$ cat config.mk
export PLATFORM = asap7
export DESIGN_NAME = systolic_seq_ctrl
export DESIGN_NICKNAME = d
export VERILOG_FILES = /design/src/rtl/systolic_pkg.sv /design/src/rtl/systolic_seq_ctrl_skew_idx_gen.sv /design/src/rtl/systolic_seq_ctrl.sv
export SDC_FILE = /design/constraint.sdc
export NUM_CORES = 1
export LEC_CHECK = 0
export BUFFER_PORTS_ARGS = -buffer_cell BUFx4_ASAP7_75t_R
export CORE_MARGIN = 3
export CORE_UTILIZATION = 50
export CORNER = BC
export DETAILED_ROUTE_END_ITERATION = 10
export HOLD_SLACK_MARGIN = 10.0
export PLACE_DENSITY = 0.86
export SETUP_SLACK_MARGIN = 5.0
export SKIP_CTS_REPAIR_TIMING = 1
export SLEW_MARGIN = 20
export SYNTH_ARGS = -nofsm -noshare
export SYNTH_HDL_FRONTEND = slang
export SYNTH_HIERARCHICAL = 1
export SYNTH_MINIMUM_KEEP_SIZE = 0
export SYNTH_SLANG_ARGS = --single-unit
$ cat constraint.sdc
# times in ps, capacitances in fF
create_clock -name clk -period 361 [get_ports clk]
set_input_delay 36.1 -clock clk [delete_from_list [all_inputs] [get_ports clk]]
set_output_delay 36.1 -clock clk [all_outputs]
set_load 10 [all_outputs]
$ cat src/rtl/systolic_pkg.sv
// ----------------------------------------------------------------------------
// systolic_pkg
// Shared definitions for the NxN systolic array sequencer and the PE-array top:
// default array geometry, sequencer state encoding and width helpers.
// ----------------------------------------------------------------------------
package systolic_pkg;

  localparam int N_DEF         = 4;
  localparam int K_MAX_DEF     = 64;
  localparam int DRAIN_LAT_DEF = 2 * N_DEF;

  typedef enum logic [2:0] {
    S_IDLE  = 3'd0,
    S_CLEAR = 3'd1,
    S_FEED  = 3'd2,
    S_DRAIN = 3'd3,
    S_WRITE = 3'd4,
    S_DONE  = 3'd5
  } seq_state_t;

  // Width of a k index / k_len field able to hold 0..k_max.
  function automatic int calc_kw(input int k_max);
    return $clog2(k_max + 1);
  endfunction

  // Width of an index over n entries, never narrower than one bit.
  function automatic int calc_iw(input int n);
    return (n > 1) ? $clog2(n) : 1;
  endfunction

endpackage

$ cat src/rtl/systolic_seq_ctrl_skew_idx_gen.sv
// ----------------------------------------------------------------------------
// skew_idx_gen
// Purely combinational skew generator for one side of the systolic array.
// Lane i sees operand index t-i while 0 <= t-i < k_len; otherwise the lane is
// invalid (zero is injected) and its index field is forced to 0.
// Ports:
//   t     in  TW      current feed step
//   k_len in  KW      inner dimension of the running op
//   vld   out N       per-lane operand valid
//   idx   out N*KW    per-lane k index, lane i in bits [i*KW +: KW]
// ----------------------------------------------------------------------------
module skew_idx_gen
  import systolic_pkg::*;
#(
  parameter int N  = N_DEF,
  parameter int KW = calc_kw(K_MAX_DEF),
  parameter int TW = $clog2(K_MAX_DEF + N_DEF - 1)
) (
  input  logic [TW-1:0]   t,
  input  logic [KW-1:0]   k_len,
  output logic [N-1:0]    vld,
  output logic [N*KW-1:0] idx
);

  logic [TW-1:0] diff;

  // Per-lane skew: lane i lags the feed step by i cycles.
  always_comb begin
    vld  = '0;
    idx  = '0;
    diff = '0;
    for (int i = 0; i < N; i++) begin
      diff = t - TW'(i);
      if ((t >= TW'(i)) && (diff < TW'(k_len))) begin
        vld[i]            = 1'b1;
        idx[i*KW +: KW]   = diff[KW-1:0];
      end else begin
        vld[i]            = 1'b0;
        idx[i*KW +: KW]   = '0;
      end
    end
  end

endmodule

$ cat src/rtl/systolic_seq_ctrl.sv
// ----------------------------------------------------------------------------
// systolic_seq_ctrl
// Sequencer for the NxN systolic PE array computing C = A x B (inner dim k_len).
// Sequence: IDLE -> CLEAR -> FEED -> DRAIN -> WRITE -> DONE -> IDLE.
// An out-of-range k_len jumps straight from IDLE to DONE with err set.
// Optional feature macro: PERF_CNT_EN (32-bit op cycle counter on perf_cycles;
// when undefined perf_cycles is tied to 0).
// Ports:
//   clk, reset           clock, synchronous active-high reset
//   start, k_len         op request (sampled in IDLE) and inner dimension
//   busy, done, err      status: busy in CLEAR..WRITE, done pulse, error flag
//   array_clr            one-cycle PE accumulator clear
//   a_vld, a_rd_addr     per-row A operand valid / k index
//   b_vld, b_rd_addr     per-column B operand valid / k index
//   res_wr_valid/ready   result row handshake, res_wr_row = row index
//   perf_cycles          cycle count of the last completed op
// All outputs are driven from flops.
// ----------------------------------------------------------------------------
module systolic_seq_ctrl
  import systolic_pkg::*;
#(
  parameter int N         = N_DEF,
  parameter int K_MAX     = K_MAX_DEF,
  parameter int DRAIN_LAT = 2 * N,
  parameter int KW        = calc_kw(K_MAX)
) (
  input  logic                   clk,
  input  logic                   reset,
  input  logic                   start,
  input  logic [KW-1:0]          k_len,
  output logic                   busy,
  output logic                   done,
  output logic                   err,
  output logic                   array_clr,
  output logic [N-1:0]           a_vld,
  output logic [N*KW-1:0]        a_rd_addr,
  output logic [N-1:0]           b_vld,
  output logic [N*KW-1:0]        b_rd_addr,
  output logic                   res_wr_valid,
  input  logic                   res_wr_ready,
  output logic [calc_iw(N)-1:0]  res_wr_row,
  output logic [31:0]            perf_cycles
);

  localparam int TW = $clog2(K_MAX + N - 1);
  localparam int RW = calc_iw(N);
  localparam int DW = calc_iw(DRAIN_LAT);

  seq_state_t    state;
  logic [KW-1:0] k_r;
  logic [TW-1:0] t;
  logic [TW-1:0] t_last;
  logic [DW-1:0] dcnt;

  // Feed-step lookahead so the operand outputs can be registered.
  logic          feed_nxt;
  logic [TW-1:0] t_nxt;
  logic [N-1:0]  a_vld_s;
  logic [N-1:0]  b_vld_s;
  logic [N*KW-1:0] a_idx_s;
  logic [N*KW-1:0] b_idx_s;

  assign t_last = TW'(k_r) + TW'(N - 2);

  // Feed step and valid flag that the next cycle will present.
  always_comb begin
    feed_nxt = 1'b0;
    t_nxt    = '0;
    if (state == S_CLEAR) begin
      feed_nxt = 1'b1;
      t_nxt    = '0;
    end else if ((state == S_FEED) && (t != t_last)) begin
      feed_nxt = 1'b1;
      t_nxt    = t + TW'(1);
    end else begin
      feed_nxt = 1'b0;
      t_nxt    = '0;
    end
  end

  skew_idx_gen #(.N(N), .KW(KW), .TW(TW)) u_skew_a (
    .t     (t_nxt),
    .k_len (k_r),
    .vld   (a_vld_s),
    .idx   (a_idx_s)
  );

  skew_idx_gen #(.N(N), .KW(KW), .TW(TW)) u_skew_b (
    .t     (t_nxt),
    .k_len (k_r),
    .vld   (b_vld_s),
    .idx   (b_idx_s)
  );

  // Sequencer FSM with its counters and registered outputs.
  always_ff @(posedge clk) begin
    if (reset) begin
      state        <= S_IDLE;
      k_r          <= '0;
      t            <= '0;
      dcnt         <= '0;
      busy         <= 1'b0;
      done         <= 1'b0;
      err          <= 1'b0;
      array_clr    <= 1'b0;
      a_vld        <= '0;
      a_rd_addr    <= '0;
      b_vld        <= '0;
      b_rd_addr    <= '0;
      res_wr_valid <= 1'b0;
      res_wr_row   <= '0;
    end else begin
      done      <= 1'b0;
      err       <= 1'b0;
      array_clr <= 1'b0;
      a_vld     <= feed_nxt ? a_vld_s : '0;
      a_rd_addr <= feed_nxt ? a_idx_s : '0;
      b_vld     <= feed_nxt ? b_vld_s : '0;
      b_rd_addr <= feed_nxt ? b_idx_s : '0;
      case (state)
        S_IDLE: begin
          if (start) begin
            if ((k_len != '0) && (k_len <= KW'(K_MAX))) begin
              k_r       <= k_len;
              state     <= S_CLEAR;
              array_clr <= 1'b1;
              busy      <= 1'b1;
            end else begin
              state <= S_DONE;
              done  <= 1'b1;
              err   <= 1'b1;
            end
          end else begin
            state <= S_IDLE;
          end
        end
        S_CLEAR: begin
          state <= S_FEED;
          t     <= '0;
        end
        S_FEED: begin
          if (t == t_last) begin
            state <= S_DRAIN;
            t     <= '0;
            dcnt  <= '0;
          end else begin
            t <= t + TW'(1);
          end
        end
        S_DRAIN: begin
          if (dcnt == DW'(DRAIN_LAT - 1)) begin
            state        <= S_WRITE;
            dcnt         <= '0;
            res_wr_valid <= 1'b1;
            res_wr_row   <= '0;
          end else begin
            dcnt <= dcnt + DW'(1);
          end
        end
        S_WRITE: begin
          // A stalled row keeps valid and index until the buffer accepts it.
          if (res_wr_ready) begin
            if (res_wr_row == RW'(N - 1)) begin
              state        <= S_DONE;
              res_wr_valid <= 1'b0;
              res_wr_row   <= '0;
              busy         <= 1'b0;
              done         <= 1'b1;
            end else begin
              res_wr_row <= res_wr_row + RW'(1);
            end
          end else begin
            res_wr_row <= res_wr_row;
          end
        end
        S_DONE: begin
          state <= S_IDLE;
          k_r   <= '0;
        end
        default: begin
          state <= S_IDLE;
        end
      endcase
    end
  end

`ifdef PERF_CNT_EN
  logic [31:0] perf_cnt;
  logic [31:0] perf_q;

  // Op cycle counter: counts every non-IDLE cycle, published after DONE.
  always_ff @(posedge clk) begin
    if (reset) begin
      perf_cnt <= 32'd0;
      perf_q   <= 32'd0;
    end else begin
      if (state == S_IDLE) begin
        if (start) begin
          perf_cnt <= 32'd0;
        end else begin
          perf_cnt <= perf_cnt;
        end
      end else if (perf_cnt != 32'hFFFF_FFFF) begin
        perf_cnt <= perf_cnt + 32'd1;
      end else begin
        perf_cnt <= perf_cnt;
      end
      // The DONE cycle itself is part of the op, hence the +1.
      if (state == S_DONE) begin
        perf_q <= (perf_cnt == 32'hFFFF_FFFF) ? perf_cnt : perf_cnt + 32'd1;
      end else begin
        perf_q <= perf_q;
      end
    end
  end

  assign perf_cycles = perf_q;
`else
  assign perf_cycles = 32'd0;
`endif

endmodule

$ cat asap7_excerpts/config.mk
# Excerpt of asap7/config.mk
# A value set with ?= is a default, which the design's own settings replace.
export DONT_USE_CELLS          = *x1p*_ASAP7* *xp*_ASAP7*
export DONT_USE_CELLS          += SDF* ICG*
export IO_PLACER_H             ?= M4
export IO_PLACER_V             ?= M5
export PLACE_DENSITY ?= 0.60
export MIN_ROUTING_LAYER       ?= M2
export MIN_CLK_ROUTING_LAYER   ?= M4
export MAX_ROUTING_LAYER       ?= M7
$ cat asap7_excerpts/tech.lef
# Excerpt of asap7/lef/asap7_tech_1x_201209.lef
LAYER M2
  TYPE ROUTING ;
  DIRECTION HORIZONTAL ;
  WIDTH 0.018 ;
  PITCH 0.045 0.036 ;
END M2
LAYER M3
  TYPE ROUTING ;
  DIRECTION VERTICAL ;
  PITCH 0.036 ;
  WIDTH 0.018 ;
END M3
LAYER M4
  TYPE ROUTING ;
  DIRECTION HORIZONTAL ;
  PITCH 0.048 ;
  WIDTH 0.024 ;
END M4
LAYER M5
  TYPE ROUTING ;
  DIRECTION VERTICAL ;
  PITCH 0.048 ;
  WIDTH 0.024 ;
END M5
LAYER M6
  TYPE ROUTING ;
  DIRECTION HORIZONTAL ;
  PITCH 0.064 ;
  WIDTH 0.032 ;
END M6
LAYER M7
  TYPE ROUTING ;
  DIRECTION VERTICAL ;
  PITCH 0.064 ;
  WIDTH 0.032 ;
  TYPE ROUTING ;
  DIRECTION VERTICAL ;
END M7
# Excerpt of asap7/lef/asap7sc7p5t_28_R_1x_220121a.lef
SITE asap7sc7p5t
  CLASS CORE ;
  SIZE 0.054 BY 0.270 ;
END asap7sc7p5t
$ cat asap7_excerpts/setRC.tcl
# Excerpt of asap7/setRC.tcl
# kohm/um and fF/um, for estimates until the routed wires are extracted.
set_layer_rc -layer M2 -resistance 4.62311E-02 -capacitance 1.84542E-01
set_layer_rc -layer M3 -resistance 3.63251E-02 -capacitance 1.53955E-01
set_layer_rc -layer M4 -resistance 2.03083E-02 -capacitance 1.89434E-01
set_layer_rc -layer M5 -resistance 1.93005E-02 -capacitance 1.71593E-01
set_layer_rc -layer M6 -resistance 1.18619E-02 -capacitance 1.76146E-01
set_layer_rc -layer M7 -resistance 1.25311E-02 -capacitance 1.47030E-01
set_wire_rc -signal -resistance 3.23151E-02 -capacitance 1.73323E-01
set_wire_rc -clock -resistance 5.13971E-02 -capacitance 1.44549E-01
$ cat asap7_excerpts/cells.lib
/* Parts of the Liberty data used for synthesis and timing (excerpt, values as in the source).
   Cells: for some kinds of gate, the type with the most total area after synthesis of run 1. Some
   cells of the worst setup path after layout of run 1 are included. Some of that path's arcs have
   their delay table, with only the index points near the path's slews and loads. Where several
   tables fit an arc's edges, the slowest sets its delay; tables that set no delay on this path are
   left out. The other tables are samples, cut to their first index points. Units and nominal
   conditions, the same in each file, are given once. Everything else is left out. */
/* asap7/lib/NLDM/asap7sc7p5t_AO_RVT_FF_nldm_211120.lib.gz */
library (asap7sc7p5t_AO_RVT_FF_nldm_211120) {
  delay_model : table_lookup;
  capacitive_load_unit (1,ff);
  leakage_power_unit : "1pW";
  time_unit : "1ps";
  voltage_unit : "1V";
  nom_temperature : 0;
  nom_voltage : 0.77;
  operating_conditions (PVT_0P77V_0C) {
    process : 1;
    temperature : 0;
    voltage : 0.77;
  }
  lu_table_template (delay_template_7x7_x1) {
    variable_1 : input_net_transition;
    variable_2 : total_output_net_capacitance;
  }
  cell (AO211x2_ASAP7_75t_R) {
    area : 0.23328;
    pin (Y) {
      direction : output;
      function : "(A1 * A2) + (B) + (C)";
      timing () {
        related_pin : "B";
        timing_sense : positive_unate;
        timing_type : combinational;
        when : "(A1 * !A2 * !C)";
        cell_rise (delay_template_7x7_x1) {
          index_1 ("5, 10, 20");
          index_2 ("1.44, 2.88, 5.76");
          values ( \
            "17.3594, 19.9126, 24.2706", \
            "18.7675, 21.3153, 25.663", \
            "21.8675, 24.4026, 28.7498" \
          );
        }
      }
    }
    pin (A1) {
      direction : input;
      capacitance : 0.99904;
    }
    pin (A2) {
      direction : input;
      capacitance : 0.946684;
    }
    pin (B) {
      direction : input;
      capacitance : 0.903784;
    }
    pin (C) {
      direction : input;
      capacitance : 0.944065;
    }
  }
}
/* asap7/lib/NLDM/asap7sc7p5t_INVBUF_RVT_FF_nldm_220122.lib.gz */
library (asap7sc7p5t_INVBUF_RVT_FF_nldm_211120) {
  cell (BUFx2_ASAP7_75t_R) {
    area : 0.0729;
    leakage_power () {
      value : 86.9786;
    }
    pin (Y) {
      direction : output;
      function : "A";
    }
    pin (A) {
      direction : input;
      capacitance : 0.577042;
    }
  }
  cell (INVx1_ASAP7_75t_R) {
    area : 0.04374;
    leakage_power () {
      value : 32.6162;
    }
    pin (Y) {
      direction : output;
      function : "!A";
    }
    pin (A) {
      direction : input;
      capacitance : 0.683716;
    }
  }
}
/* asap7/lib/NLDM/asap7sc7p5t_OA_RVT_FF_nldm_211120.lib.gz */
library (asap7sc7p5t_OA_RVT_FF_nldm_211120) {
  lu_table_template (delay_template_7x7_x1) {
    variable_1 : input_net_transition;
    variable_2 : total_output_net_capacitance;
  }
  cell (OA31x2_ASAP7_75t_R) {
    area : 0.2187;
    pin (Y) {
      direction : output;
      function : "(A1 * B1) + (A2 * B1) + (A3 * B1)";
      timing () {
        related_pin : "A3";
        timing_sense : positive_unate;
        timing_type : combinational;
        cell_fall (delay_template_7x7_x1) {
          index_1 ("5, 10, 20");
          index_2 ("5.76, 11.52");
          values ( \
            "23.292, 30.5814", \
            "24.5489, 31.8443", \
            "27.2529, 34.5097" \
          );
        }
      }
    }
    pin (A1) {
      direction : input;
      capacitance : 0.976859;
    }
    pin (A2) {
      direction : input;
      capacitance : 0.981166;
    }
    pin (A3) {
      direction : input;
      capacitance : 1.15869;
    }
    pin (B1) {
      direction : input;
      capacitance : 0.556164;
    }
  }
}
/* asap7/lib/NLDM/asap7sc7p5t_SIMPLE_RVT_FF_nldm_211120.lib.gz */
library (asap7sc7p5t_SIMPLE_RVT_FF_nldm_250407) {
  lu_table_template (delay_template_7x7) {
    variable_1 : input_net_transition;
    variable_2 : total_output_net_capacitance;
  }
  power_lut_template (power_template_7x7) {
    variable_1 : input_transition_time;
    variable_2 : total_output_net_capacitance;
  }
  cell (AND2x4_ASAP7_75t_R) {
    area : 0.1458;
    cell_leakage_power : 182.783;
    leakage_power () {
      value : 182.783;
    }
    pin (Y) {
      direction : output;
      function : "(A * B)";
      internal_power () {
        related_pin : "B";
        rise_power (power_template_7x7) {
          index_1 ("5, 10, 20");
          index_2 ("2.88, 5.76, 11.52");
          values ( \
            "1.10926, 1.14669, 1.18366", \
            "1.09288, 1.12869, 1.16705", \
            "1.07387, 1.09858, 1.12949" \
          );
        }
      }
    }
    pin (A) {
      direction : input;
      capacitance : 1.12829;
    }
    pin (B) {
      direction : input;
      capacitance : 1.0873;
    }
  }
  cell (AND4x1_ASAP7_75t_R) {
    area : 0.10206;
    pin (Y) {
      direction : output;
      function : "(A * B * C * D)";
      timing () {
        related_pin : "D";
        timing_sense : positive_unate;
        timing_type : combinational;
        cell_fall (delay_template_7x7) {
          index_1 ("10, 20");
          index_2 ("1.44, 2.88");
          values ( \
            "15.6408, 19.234", \
            "18.7098, 22.2957" \
          );
        }
      }
    }
    pin (A) {
      direction : input;
      capacitance : 0.65759;
    }
    pin (B) {
      direction : input;
      capacitance : 0.613859;
    }
    pin (C) {
      direction : input;
      capacitance : 0.612111;
    }
    pin (D) {
      direction : input;
      capacitance : 0.630056;
    }
  }
  cell (NAND2x2_ASAP7_75t_R) {
    area : 0.1458;
    pin (Y) {
      direction : output;
      function : "(!A) + (!B)";
      timing () {
        related_pin : "B";
        timing_sense : negative_unate;
        timing_type : combinational;
        cell_rise (delay_template_7x7) {
          index_1 ("5, 10, 20");
          index_2 ("1.44, 2.88, 5.76");
          values ( \
            "6.34255, 8.44249, 12.4331", \
            "7.92297, 10.0419, 14.0515", \
            "10.1703, 12.9648, 17.418" \
          );
        }
      }
    }
    pin (A) {
      direction : input;
      capacitance : 2.09909;
    }
    pin (B) {
      direction : input;
      capacitance : 2.22176;
    }
  }
  cell (OR3x1_ASAP7_75t_R) {
    area : 0.08748;
    pin (Y) {
      direction : output;
      function : "(A) + (B) + (C)";
      timing () {
        related_pin : "A";
        timing_sense : positive_unate;
        timing_type : combinational;
        cell_fall (delay_template_7x7) {
          index_1 ("10, 20");
          index_2 ("1.44, 2.88");
          values ( \
            "21.7854, 26.045", \
            "24.6317, 28.8915" \
          );
        }
      }
    }
    pin (A) {
      direction : input;
      capacitance : 0.653695;
    }
    pin (B) {
      direction : input;
      capacitance : 0.613187;
    }
    pin (C) {
      direction : input;
      capacitance : 0.646268;
    }
  }
  cell (XNOR2x2_ASAP7_75t_R) {
    area : 0.16038;
    cell_leakage_power : 154.365;
    leakage_power () {
      value : 154.365;
    }
    pin (Y) {
      direction : output;
      function : "(A * B) + (!A * !B)";
      timing () {
        related_pin : "A";
        timing_sense : negative_unate;
        timing_type : combinational;
        when : "!B";
        cell_fall (delay_template_7x7) {
          index_1 ("5, 10");
          index_2 ("1.44, 2.88, 5.76");
          values ( \
            "24.3923, 26.9705, 31.2209", \
            "25.8455, 28.4222, 32.6686" \
          );
        }
      }
    }
    pin (A) {
      direction : input;
      capacitance : 1.08224;
    }
    pin (B) {
      direction : input;
      capacitance : 1.01434;
    }
  }
}
/* asap7/lib/NLDM/asap7sc7p5t_SEQ_RVT_FF_nldm_220123.lib */
library (asap7sc7p5t_SEQ_RVT_FF_nldm_220123) {
  power_lut_template (passive_power_template_7x1) {
    variable_1 : input_transition_time;
  }
  cell (DFFHQNx1_ASAP7_75t_R) {
    area : 0.2916;
    leakage_power () {
      value : 150.698;
    }
    pin (QN) {
      direction : output;
      function : "IQN";
    }
    pin (CLK) {
      direction : input;
      capacitance : 0.52201;
      internal_power () {
        when : "(!D * !QN)";
        fall_power (passive_power_template_7x1) {
          index_1 ("5, 10");
          values ( \
            "0.729938, 0.724046" \
          );
        }
      }
    }
    pin (D) {
      direction : input;
      capacitance : 0.62135;
    }
    ff (IQN,IQNN) {
      clocked_on : "CLK";
      next_state : "!D";
    }
  }
}
* Cells and area after synthesis of run 1, for the excerpt's cell types
** Instances and area
- DFFHQNx1 :: count 91, area 26.536 um2
- AND2x4 :: count 60, area 8.748 um2
- INVx1 :: count 122, area 5.336 um2
- XNOR2x2 :: count 30, area 4.811 um2
- BUFx2 :: count 53, area 3.864 um2
- OR3x1 :: count 27, area 2.362 um2
- AO211x2 :: count 6, area 1.400 um2
- AND4x1 :: count 8, area 0.816 um2
- OA31x2 :: count 1, area 0.219 um2
- types not in the excerpt (34) :: count 360, area 39.220 um2
- all cells :: count 758, area 93.312 um2

* Worst setup path after layout of run 1, arc by arc
Loads are pin plus wire capacitance. Wire resistance can move a delay away from a plain table lookup.
** Launch
- Path type :: flip-flop to flip-flop
- Clock arrival at the launching flip-flop :: 48.9 ps
** Arc by arc
- DFFHQNx1 :: arc CLK to QN, edge in and out rise to rise, input wire delay 0.0 ps, slew at the input 21.6 ps, fanout 3, output load 2.27 fF, cell delay 44.6 ps
- BUFx3 :: arc A to Y, edge in and out rise to rise, input wire delay 0.1 ps, slew at the input 22.5 ps, fanout 3, output load 2.94 fF, cell delay 18.0 ps
- XNOR2x2 :: arc A to Y, edge in and out rise to fall, input wire delay 0.2 ps, slew at the input 9.6 ps, fanout 2, output load 1.50 fF, cell delay 25.8 ps
- OR4x1 :: arc B to Y, edge in and out fall to fall, input wire delay 0.1 ps, slew at the input 8.8 ps, fanout 1, output load 0.79 fF, cell delay 24.7 ps
- AND4x1 :: arc D to Y, edge in and out fall to fall, input wire delay 0.1 ps, slew at the input 10.1 ps, fanout 1, output load 1.68 fF, cell delay 16.2 ps
- OA31x2 :: arc A3 to Y, edge in and out fall to fall, input wire delay 0.2 ps, slew at the input 11.2 ps, fanout 4, output load 6.08 fF, cell delay 25.0 ps
- BUFx6f :: arc A to Y, edge in and out fall to fall, input wire delay 0.1 ps, slew at the input 21.7 ps, fanout 3, output load 5.28 fF, cell delay 18.1 ps
- NAND2x2 :: arc B to Y, edge in and out fall to rise, input wire delay 0.3 ps, slew at the input 8.5 ps, fanout 3, output load 4.89 fF, cell delay 12.2 ps
- INVx4 :: arc A to Y, edge in and out rise to fall, input wire delay 0.3 ps, slew at the input 20.2 ps, fanout 5, output load 6.07 fF, cell delay 9.9 ps
- BUFx6f :: arc A to Y, edge in and out fall to fall, input wire delay 0.7 ps, slew at the input 13.2 ps, fanout 8, output load 7.30 fF, cell delay 16.4 ps
- OR3x1 :: arc A to Y, edge in and out fall to fall, input wire delay 1.3 ps, slew at the input 10.9 ps, fanout 2, output load 2.04 fF, cell delay 23.8 ps
- XNOR2x2 :: arc A to Y, edge in and out fall to rise, input wire delay 0.1 ps, slew at the input 15.7 ps, fanout 3, output load 3.12 fF, cell delay 25.5 ps
- AO211x2 :: arc B to Y, edge in and out rise to rise, input wire delay 0.3 ps, slew at the input 14.2 ps, fanout 1, output load 0.62 fF, cell delay 18.6 ps
- OA211x2 :: arc B to Y, edge in and out rise to rise, input wire delay 0.1 ps, slew at the input 9.2 ps, fanout 1, output load 0.72 fF, cell delay 19.4 ps
- AO21x2 :: arc A2 to Y, edge in and out rise to rise, input wire delay 0.1 ps, slew at the input 7.9 ps, fanout 8, output load 5.30 fF, cell delay 21.8 ps
- AND3x2 :: arc B to Y, edge in and out rise to rise, input wire delay 0.7 ps, slew at the input 20.5 ps, fanout 1, output load 1.19 fF, cell delay 23.0 ps
- AND2x4 :: arc A to Y, edge in and out rise to rise, input wire delay 0.1 ps, slew at the input 9.6 ps, fanout 1, output load 0.66 fF, cell delay 13.1 ps
** At the end point
- Arrival :: 409.7 ps
- Data required time :: 403.9 ps
- Setup slack :: -5.7 ps

==> results of run 1 <==
==> registers in the layout, summed over array words and instances, names as in the netlist <==
register / flops
b_vld: 4
done: 1
a_vld: 4
res_wr_valid: 1
dcnt: 3
busy: 1
b_rd_addr: 28
array_clr: 1
k_r: 7
res_wr_row: 2
err: 1
a_rd_addr: 28
state: 3
t: 7
==> worst min-delay path by stage <==
stage               to     from  slack [ps]  depth (start not counted)
6_report          t[0]    reset          13                          3
5_1_grt           t[2]    reset          12                          3
3_5_place_dp   dcnt[1]  dcnt[1]          47                          2
4_1_cts           t[2]    reset           1                          2
3_3_place_gp   dcnt[1]  dcnt[1]          47                          2
2_1_floorplan  dcnt[1]  dcnt[1]          45                          2
==> power breakdown <==
part           switching, mW  internal, mW  total (mW)
clock                  0.145         0.181       0.326
sequential            0.0141         0.415       0.429
combinational          0.383         0.329       0.712
total                  0.542         0.925        1.47
==> cell families after synthesis <==
kind of cell | after synthesis | synth area share
simple gates | 264 | 0.2911
buf+inv | 199 | 0.1386
compound gates | 158 | 0.2072
flops | 91 | 0.2844
xor+xnor | 45 | 0.07828
other cells | 1 | 0.0004688
==> worst max-delay path: cells and delay by family, from the launching register on <==
family / cells / cell delay (ps)
and+or+nand+nor: 6 / 113
buffers and inverters: 4 / 62
xor gates and xnor gates: 2 / 51
DFF: 1 / 45
AOI/OAI and AO/OA: 4 / 85
==> synth_stat cells (all sizes together), types with 8 or more instances <==
master	n
XOR2	9
BUF	75
AND3	29
AOI21	9
OA211	21
OA21	31
OR2	22
XNOR2	36
DFFHQN	91
NAND2	26
OR3	27
AO21	38
OR4	14
AO22	12
AND4	8
AND2	111
NOR2	25
OAI21	12
INV	124
==> layout make-up <==
cell class,count,area [um2],area share
Timing Repair inverter,2,0.1166,0.001030
Sequential cell,91,26.54,0.2343
Clock inverter,3,0.5395,0.004763
Tap cell,98,2.858,0.02523
Timing Repair Buffer,204,19.57,0.1727
Tie cell,32,1.400,0.01236
Clock buffer,13,2.304,0.02034
Inverter,124,5.642,0.04981
Multi-Input combinational cell,467,54.31,0.4795
==> metal layers <==
| layer | vias to the layer above | share of wire | GRT usage |
|---|---|---|---|
| M1 | 2726 | - | - |
| M2 | 3447 | 0.37 | 0.1223 |
| M3 | 376 | 0.48 | 0.1181 |
| M4 | 64 | 0.12 | 0.02717 |
| M5 | 0 | 0.035 | 0.01447 |
| M6 | 0 | 0 | 0 |
| M7 | - | 0 | 0 |
==> reports/qor.csv, run 1 <==
metric;value;unit
Fill cells;817;
r2r startpoint;k_r[4];
Min-Delay Path Class;in -> reg;
M4 WL;226;um
initial core utilization;0.5183;
failing checks;negative setup slack;
P_leak;90.82;nW
Critical Path End Type;register;
Synth Flop Type;DFFHQNx1;
drt wl/cell;1.876;um
Yosys warning count;34;
FMAX;2727;MHz
Reg2Reg Capture Point;b_rd_addr[13];
Routed Antenna Nets;0;
Worst Skew;3.437;ps
number of buffers added on ports;81;
power consumption;1.467;mW
cell area after synthesis;93.31;um2
post-route cell area;113.3;um2
# diodes;0;
Synth Instances;758;
non-filler cells, final;1034;
FP Rows;49;
Worst EP required;404;ps
commonest non-fill, non-tap cell in the layout;INVx1;
Hold Slack;13.50;ps
# DRC;0;
CP max-delay cell;DFFHQNx1;
grt total ovfl;0;
endpoints failing setup;19;
max-cap violations;0;
htree depth;3;
crit path capture;b_rd_addr[13];
max-slew violation total from the final report;0;
RSZ-0062 raised after global routing;true;
first-pass GRT wire length;2960;um
most frequent cells in the layout;INVx1 (116), BUFx3 (105), DFFHQNx1 (91);
area grow syn2layout;21.39;%
nets;942;
Die Y;19.66;um
Worst path max stage delay;45;ps
Placement Setup Slack;-11.44;ps
fin crit period;366.7;ps
GPL Wtd Cong;0.5560;
Final Worst Setup Slack;-5.735;ps
WL final;1940;um
maximum vdd drop;4513;uV
share of synthesized registers carrying an async set or reset;0;
Global Route Usage Sum;0.05826;
DP Cell Count;992;
Final Hold Vio Count;0;
M2 wire length;713;um
critical path launch point type;register;
1st-iter DRT viols;178;
vias in the first global route;5930;
Worst-Margin Slew;111.9;ps
Root Driver;BUFx4;
largest cells by area after synthesis;DFFHQNx1 (28%), AND2x4 (9.4%), INVx1 (5.7%);
crit path cell chain;BUFx3, XNOR2x2, OR4x1, AND4x1, OA31x2, BUFx6f, NAND2x2, INVx4, BUFx6f, OR3x1, XNOR2x2, AO211x2, OA211x2, AO21x2, AND3x2, AND2x4;
HPWL after detailed placement;1539;um
wire length on M3;932;um
pin count of the biggest net entering global routing;26;
CTS max path bufs;2;
status;finished with violations;
start point of the critical path;k_r[4];
Mean Syn Cell Area;0.1231;um2
sequential area share after synthesis;0.2844;
die area;386.6;um2
pwr/cell area;12950;nW/um2
CP max FO;8;
Distinct cells, synth;43;
leading area contributor after synthesis;DFFHQNx1;
CTS clk-pin slew, worst paths;22;ps
post-synth top area share;0.2844;
fin util;0.6292;
relative slew slack;0.6504;
dpl cell area;107.6;um2
first-pass iteration count of the detailed router;4;
detail-routed via count per cell;6.396;
DIE WIDTH;19.66;um
via count;6613;
share of post-route cells with drive strength above 1;0.5192;
Worst R2R Path Depth;16;
Seq cells post-synth;91;
post-route setup TNS;-52.65;ps
Clock Latency Late Sink;50;ps
reg-to-reg slack, setup;-6;ps
Critical Path AT;410;ps
total core area;180.0;um2
CTS tree;done;
Final period util;1.016;
total number of clock tree sinks;91;
CP Class;reg -> reg;
Num CTS Buffers;9;
Ports;114;
(Power assumes the default switching activity.)
==> inputs of run 2 (changes only) <==
PLACE_DENSITY = 0.83   (was 0.86)
clock period = 400 ps   (was 361 ps; I/O delays follow)
==> run 2 against run 1 <==
The flow now finishes without violations; worst hold slack improved by 0.95 ps; worst setup slack improved by 15 ps; critical path depth decreased by 2; clock power decreased by 33%; flip-flop and latch count unchanged; combinational power decreased by 22%; routed wire length decreased by 6.2%; critical endpoint is now a_rd_addr[8]; largest cell class unchanged; largest power group unchanged.
==> reports/qor.csv, run 2 (same netlist as run 1, synthesis figures left out) <==
metric;value;unit
status;finished, final reports clean;
P_leak;77.14;nW
via count;6167;
vias in the first global route;5567;
# DRC;0;
RSZ-0062 raised after global routing;false;
DIE WIDTH;19.66;um
Final period util;0.9772;
Worst Skew;4.343;ps
non-filler cells, final;930;
nets;839;
DP Cell Count;913;
reg-to-reg slack, setup;9;ps
Root Driver;BUFx4;
CP max FO;28;
Sw Pwr;462.7;uW
pwr/cell area;11410;nW/um2
most frequent cells in the layout;INVx1 (119), BUFx4 (90), DFFHQNx1 (89);
number of buffers added on ports;81;
max-slew violation total from the final report;0;
Worst-Margin Slew;110.7;ps
sequential cell area;26.56;um2
first-pass GRT wire length;2826;um
CP Class;reg -> reg;
pin count of the biggest net entering global routing;33;
first-pass iteration count of the detailed router;4;
fin crit period;390.9;ps
detail-routed via count per cell;6.631;
initial core utilization;0.5183;
GPL Wtd Cong;0.5403;
commonest non-fill, non-tap cell in the layout;INVx1;
r2r startpoint;k_r[4];
combinational share of power;0.474;
total number of clock tree sinks;91;
Clock Latency Late Sink;51;ps
FP Rows;49;
internal power;709.0;uW
Critical Path AT;433;ps
CTS clk-pin slew, worst paths;22;ps
dpl cell area;100.5;um2
Critical Path End Type;register;
Num CTS Buffers;9;
CTS tree;done;
grt total ovfl;0;
Min-Delay Path Class;in -> reg;
power consumption;1.172;mW
Switching Fraction;0.3949;
Clock power frac;0.188;
1st-iter DRT viols;102;
post-route cell area;102.7;um2
Final Hold Vio Count;0;
Routed Antenna Nets;0;
critical path launch point type;register;
area taken by multi-input logic gates;53.93;um2
start point of the critical path;k_r[4];
Global Route Usage Sum;0.05580;
WL final;1819;um
share of post-route cells with drive strength above 1;0.4495;
# diodes;0;
CTS max path bufs;2;
maximum vdd drop;3079;uV
register share of total power;0.338;
Regs by FF count;a_rd_addr (28), b_rd_addr (28);
max-cap violations;0;
post-route setup TNS;0;ps
relative slew slack;0.6540;
HPWL after detailed placement;1431;um
drt wl/cell;1.956;um
htree depth;3;
FMAX;2558;MHz
endpoints failing setup;0;
total core area;180.0;um2
area grow syn2layout;10.09;%
Die Y;19.66;um
Fill cells;941;
die area;386.6;um2
Ports;114;
Worst EP required;442;ps
min-delay src;k_len[5];
## run 2: cell types whose count changed in the layout (fill, tap and decap cells not counted), moves of 3 or more
cell     before  now
BUFx3       105   14
INVx4         3    0
BUFx24        3    0
NAND2x1      21   24
NAND2x2       5    2
INVx1       116  119
BUFx2         8    1
BUFx6f       11    5
## run 2: power by group through the flow
stage | registers (mW) | clock network (mW) | logic [mW]
4_1_cts | 0.396 | 0.223 | 0.550
5_1_grt | 0.398 | 0.233 | 0.578
2_1_floorplan | 0.408 | 0 | 0.539
6_report | 0.396 | 0.220 | 0.555
3_5_place_dp | 0.410 | 0 | 0.549
3_3_place_gp | 0.409 | 0 | 0.545
## run 2: per-stage QoR
stage	setup WS [ps]	util	hold WS [ps]
CTS	10.95	0.5679	4.372
floorplan	8.342	-	45.43
global route	5.343	0.5706	11.61
finish	9.116	0.5706	14.45
detailed placement	8.613	0.5581	47.04
global placement	14.29	0.5581	47.05
## run 2: critical path, cell delays in order (launching register included)
cell      delay (ps)
DFFHQNx2          52
OR5x1             39
XNOR2x1           20
OR3x1             23
OA31x2            30
NAND2x2           14
INVx1              9
BUFx10            20
OR4x1             38
XNOR2x2           28
AO211x2           21
OA211x2           19
AO21x2            22
AND3x1            22
AND2x4            14
## run 2: routing by layer
layer | global-route usage | routed length [um] | up-vias
M2 | 0.1189 | 669 | 3202
M5 | 0.01580 | 72 | 0
M7 | 0 | 0 | -
M4 | 0.02717 | 229 | 67
M3 | 0.1093 | 847 | 376
M6 | 0 | 0 | 0
M1 | - | - | 2522
## run 2: layout make-up
cell class / count / area share
flip-flops and latches: 91 / 0.2586
multi-input cells: 467 / 0.5250
clock inverters: 4 / 0.003832
well taps: 98 / 0.02782
tie cells: 32 / 0.01362
repair buffers: 103 / 0.1042
inverters: 124 / 0.05351
clock buffers: 11 / 0.01348
## run 2: worst paths after layout
path / to / cells after the start
setup / recovery: a_rd_addr[8] / 14
hold / removal: k_r[5] / 2
setup reg to reg: a_rd_addr[8] / 14
hold reg to reg: dcnt[1] / 2
==> inputs of run 3 (changes only) <==
CTS_BUF_LIST = BUFx2_ASAP7_75t_R BUFx4_ASAP7_75t_R BUFx8_ASAP7_75t_R   (was default)
PLACE_DENSITY = 0.87   (was 0.83)
SYNTH_HIERARCHICAL = default   (was 1)
SYNTH_MINIMUM_KEEP_SIZE = default   (was 0)
==> run 3 against run 2 <==
Power decreased by 28%; global-route usage decreased by 0.074 points; clock power decreased by 27%; non-clock buffer count decreased by 15; clock skew decreased by 1.6 ps; design area decreased by 37%; via count decreased by 32%; worst setup slack improved by 35 ps; largest power group unchanged; highest routed layer unchanged.
==> reports/qor.csv, run 3 <==
metric;value;unit
max-cap violations;0;
Mean Syn Cell Area;0.1146;um2
CTS tree;done;
total number of clock tree sinks;59;
Root Driver;BUFx4;
Worst-Margin Slew;81.29;ps
first-pass GRT wire length;2002;um
Worst EP required;438;ps
Seq cells post-synth;59;
crit path cell chain;OR4x1, AO21x1, AOI22x1, OA31x2, BUFx3, AO21x1, AND4x1, AO32x1, OA211x2;
GPL Wtd Cong;0.6293;
Num CTS Buffers;9;
CP most frequent cell;AO21x1;
Largest register FFs;28;
Final period util;0.8903;
fin util;0.5914;
first-pass iteration count of the detailed router;4;
fin crit period;356.1;ps
top cells by count, synth;BUFx2 (80), INVx1 (76), DFFHQNx1 (59);
# DRC;0;
CP max-delay cell;DFFHQNx1;
post-route cell area;64.55;um2
1st-iter DRT viols;51;
status;finished, final reports clean;
cell area after synthesis;57.40;um2
most frequent cells in the layout;BUFx4 (90), INVx1 (76), DFFHQNx1 (59);
WHS Path Cells;2;
P_leak;43.56;nW
detail-routed via count per cell;6.714;
non-filler cells, final;622;
share of synthesized registers carrying an async set or reset;0;
most common cell in the netlist;BUFx2;
# diodes;0;
total core area;109.1;um2
Fill cells;587;
nets;553;
initial core utilization;0.5259;
Routed Antenna Nets;0;
Clock Latency Late Sink;45;ps
Regs by FF count;b_rd_addr (28), k_r (7), t (7);
sequential area share after synthesis;0.2997;
Min-Delay Path Class;in -> reg;
Placement Setup Slack;48.15;ps
grt total ovfl;0;
HPWL after detailed placement;1108;um
relative slew slack;0.7460;
FP Rows;38;
drt wl/cell;2.116;um
Yosys warning count;1;
number of buffers added on ports;81;
DP Cell Count;607;
Final Worst Setup Slack;43.89;ps
Worst path max stage delay;66;ps
Critical Path End Type;register;
Synth Flop Type;DFFHQNx1;
CP max FO;25;
endpoints failing setup;0;
pwr/cell area;13070;nW/um2
die area;279.4;um2
post-route setup TNS;0;ps
Critical Path AT;394;ps
post-synth top area share;0.2997;
Worst Skew;2.756;ps
power consumption;843.9;uW
pin count of the biggest net entering global routing;26;
critical path launch point type;register;
CP Class;reg -> reg;
Die Y;16.71;um
largest cells by area after synthesis;DFFHQNx1 (30%), BUFx2 (10%), INVx1 (5.8%);
commonest non-fill, non-tap cell in the layout;BUFx4;
max-slew violation total from the final report;0;
CTS max path bufs;2;
DIE WIDTH;16.71;um
RSZ-0062 raised after global routing;false;
FMAX;2808;MHz
Global Route Usage Sum;0.05506;
via count;4176;
Ports;114;
WL final;1316;um
share of post-route cells with drive strength above 1;0.3645;
htree depth;3;
Distinct cells, synth;38;
vias in the first global route;3831;
leading area contributor after synthesis;DFFHQNx1;
CTS clk-pin slew, worst paths;15;ps
area grow syn2layout;12.45;%
maximum vdd drop;4104;uV
Synth Instances;501;
largest register by flop count;b_rd_addr;
dpl cell area;63.00;um2
Hold Slack;26.58;ps
Final Hold Vio Count;0;
Worst R2R Path Depth;9;
-- run 3: changes by cell type in the layout (fill, tap and decap cells not counted), sizes merged, moves of 9 or more --
cell	delta
AND2	-92
OR4	-9
OR2	-16
XNOR2	-20
BUF	-13
AOI21	+11
AND3	-10
AO22	-10
INV	-50
DFFHQN	-32
OA21	-13
-- run 3: logic make-up (layout without fill, tap and decap cells) --
kind of cell	Yosys count	after routing	synth area share
compound gates	120	120	0.2466
simple gates	129	129	0.2024
buf+inv	165	179	0.1773
other cells	1	32	0.0007620
fa+ha+maj	5	5	0.01143
flops	59	59	0.2997
xor+xnor	22	22	0.06172
-- run 3: area by class of cell --
class,instances,area (um2),area share
clock buffer,13,1.414,0.02191
inverter,76,3.324,0.05150
sequential,59,17.20,0.2665
multi-input combinational,276,29.98,0.4644
tap,76,2.216,0.03433
tie,32,1.400,0.02169
clock inverter,2,0.1312,0.002033
timing repair buffer,88,8.879,0.1376
-- run 3: worst max-delay path, delay by kind of cell (launching register included) --
family / cells / cell delay, ps
and+or+nand+nor: 2 / 67
DFF: 1 / 66
AOI/OAI and AO/OA: 6 / 172
buffers and inverters: 1 / 35
-- run 3: worst paths after layout --
path | start | end | slack, ps
worst max-delay path | k_r[1] | b_rd_addr[11] | 44
worst min-delay path | reset | t[6] | 27
worst max register to register | k_r[1] | b_rd_addr[11] | 44
worst min register to register | res_wr_row[1] | res_wr_row[1] | 47
-- run 3: routing by layer --
layer  up-vias  GRT usage  wire length (um)
M2        2127     0.1061               442
M7           -          0                 0
M1        1648          -                 -
M6           0          0                 0
M3         334     0.1077               602
M5           0    0.01743                61
M4          67    0.03767               210
-- run 3: report_power, final --
part	internal (mW)	total (mW)	switching, mW
sequential	0.257	0.292	0.0353
clock	0.0841	0.161	0.0772
combinational	0.159	0.390	0.231
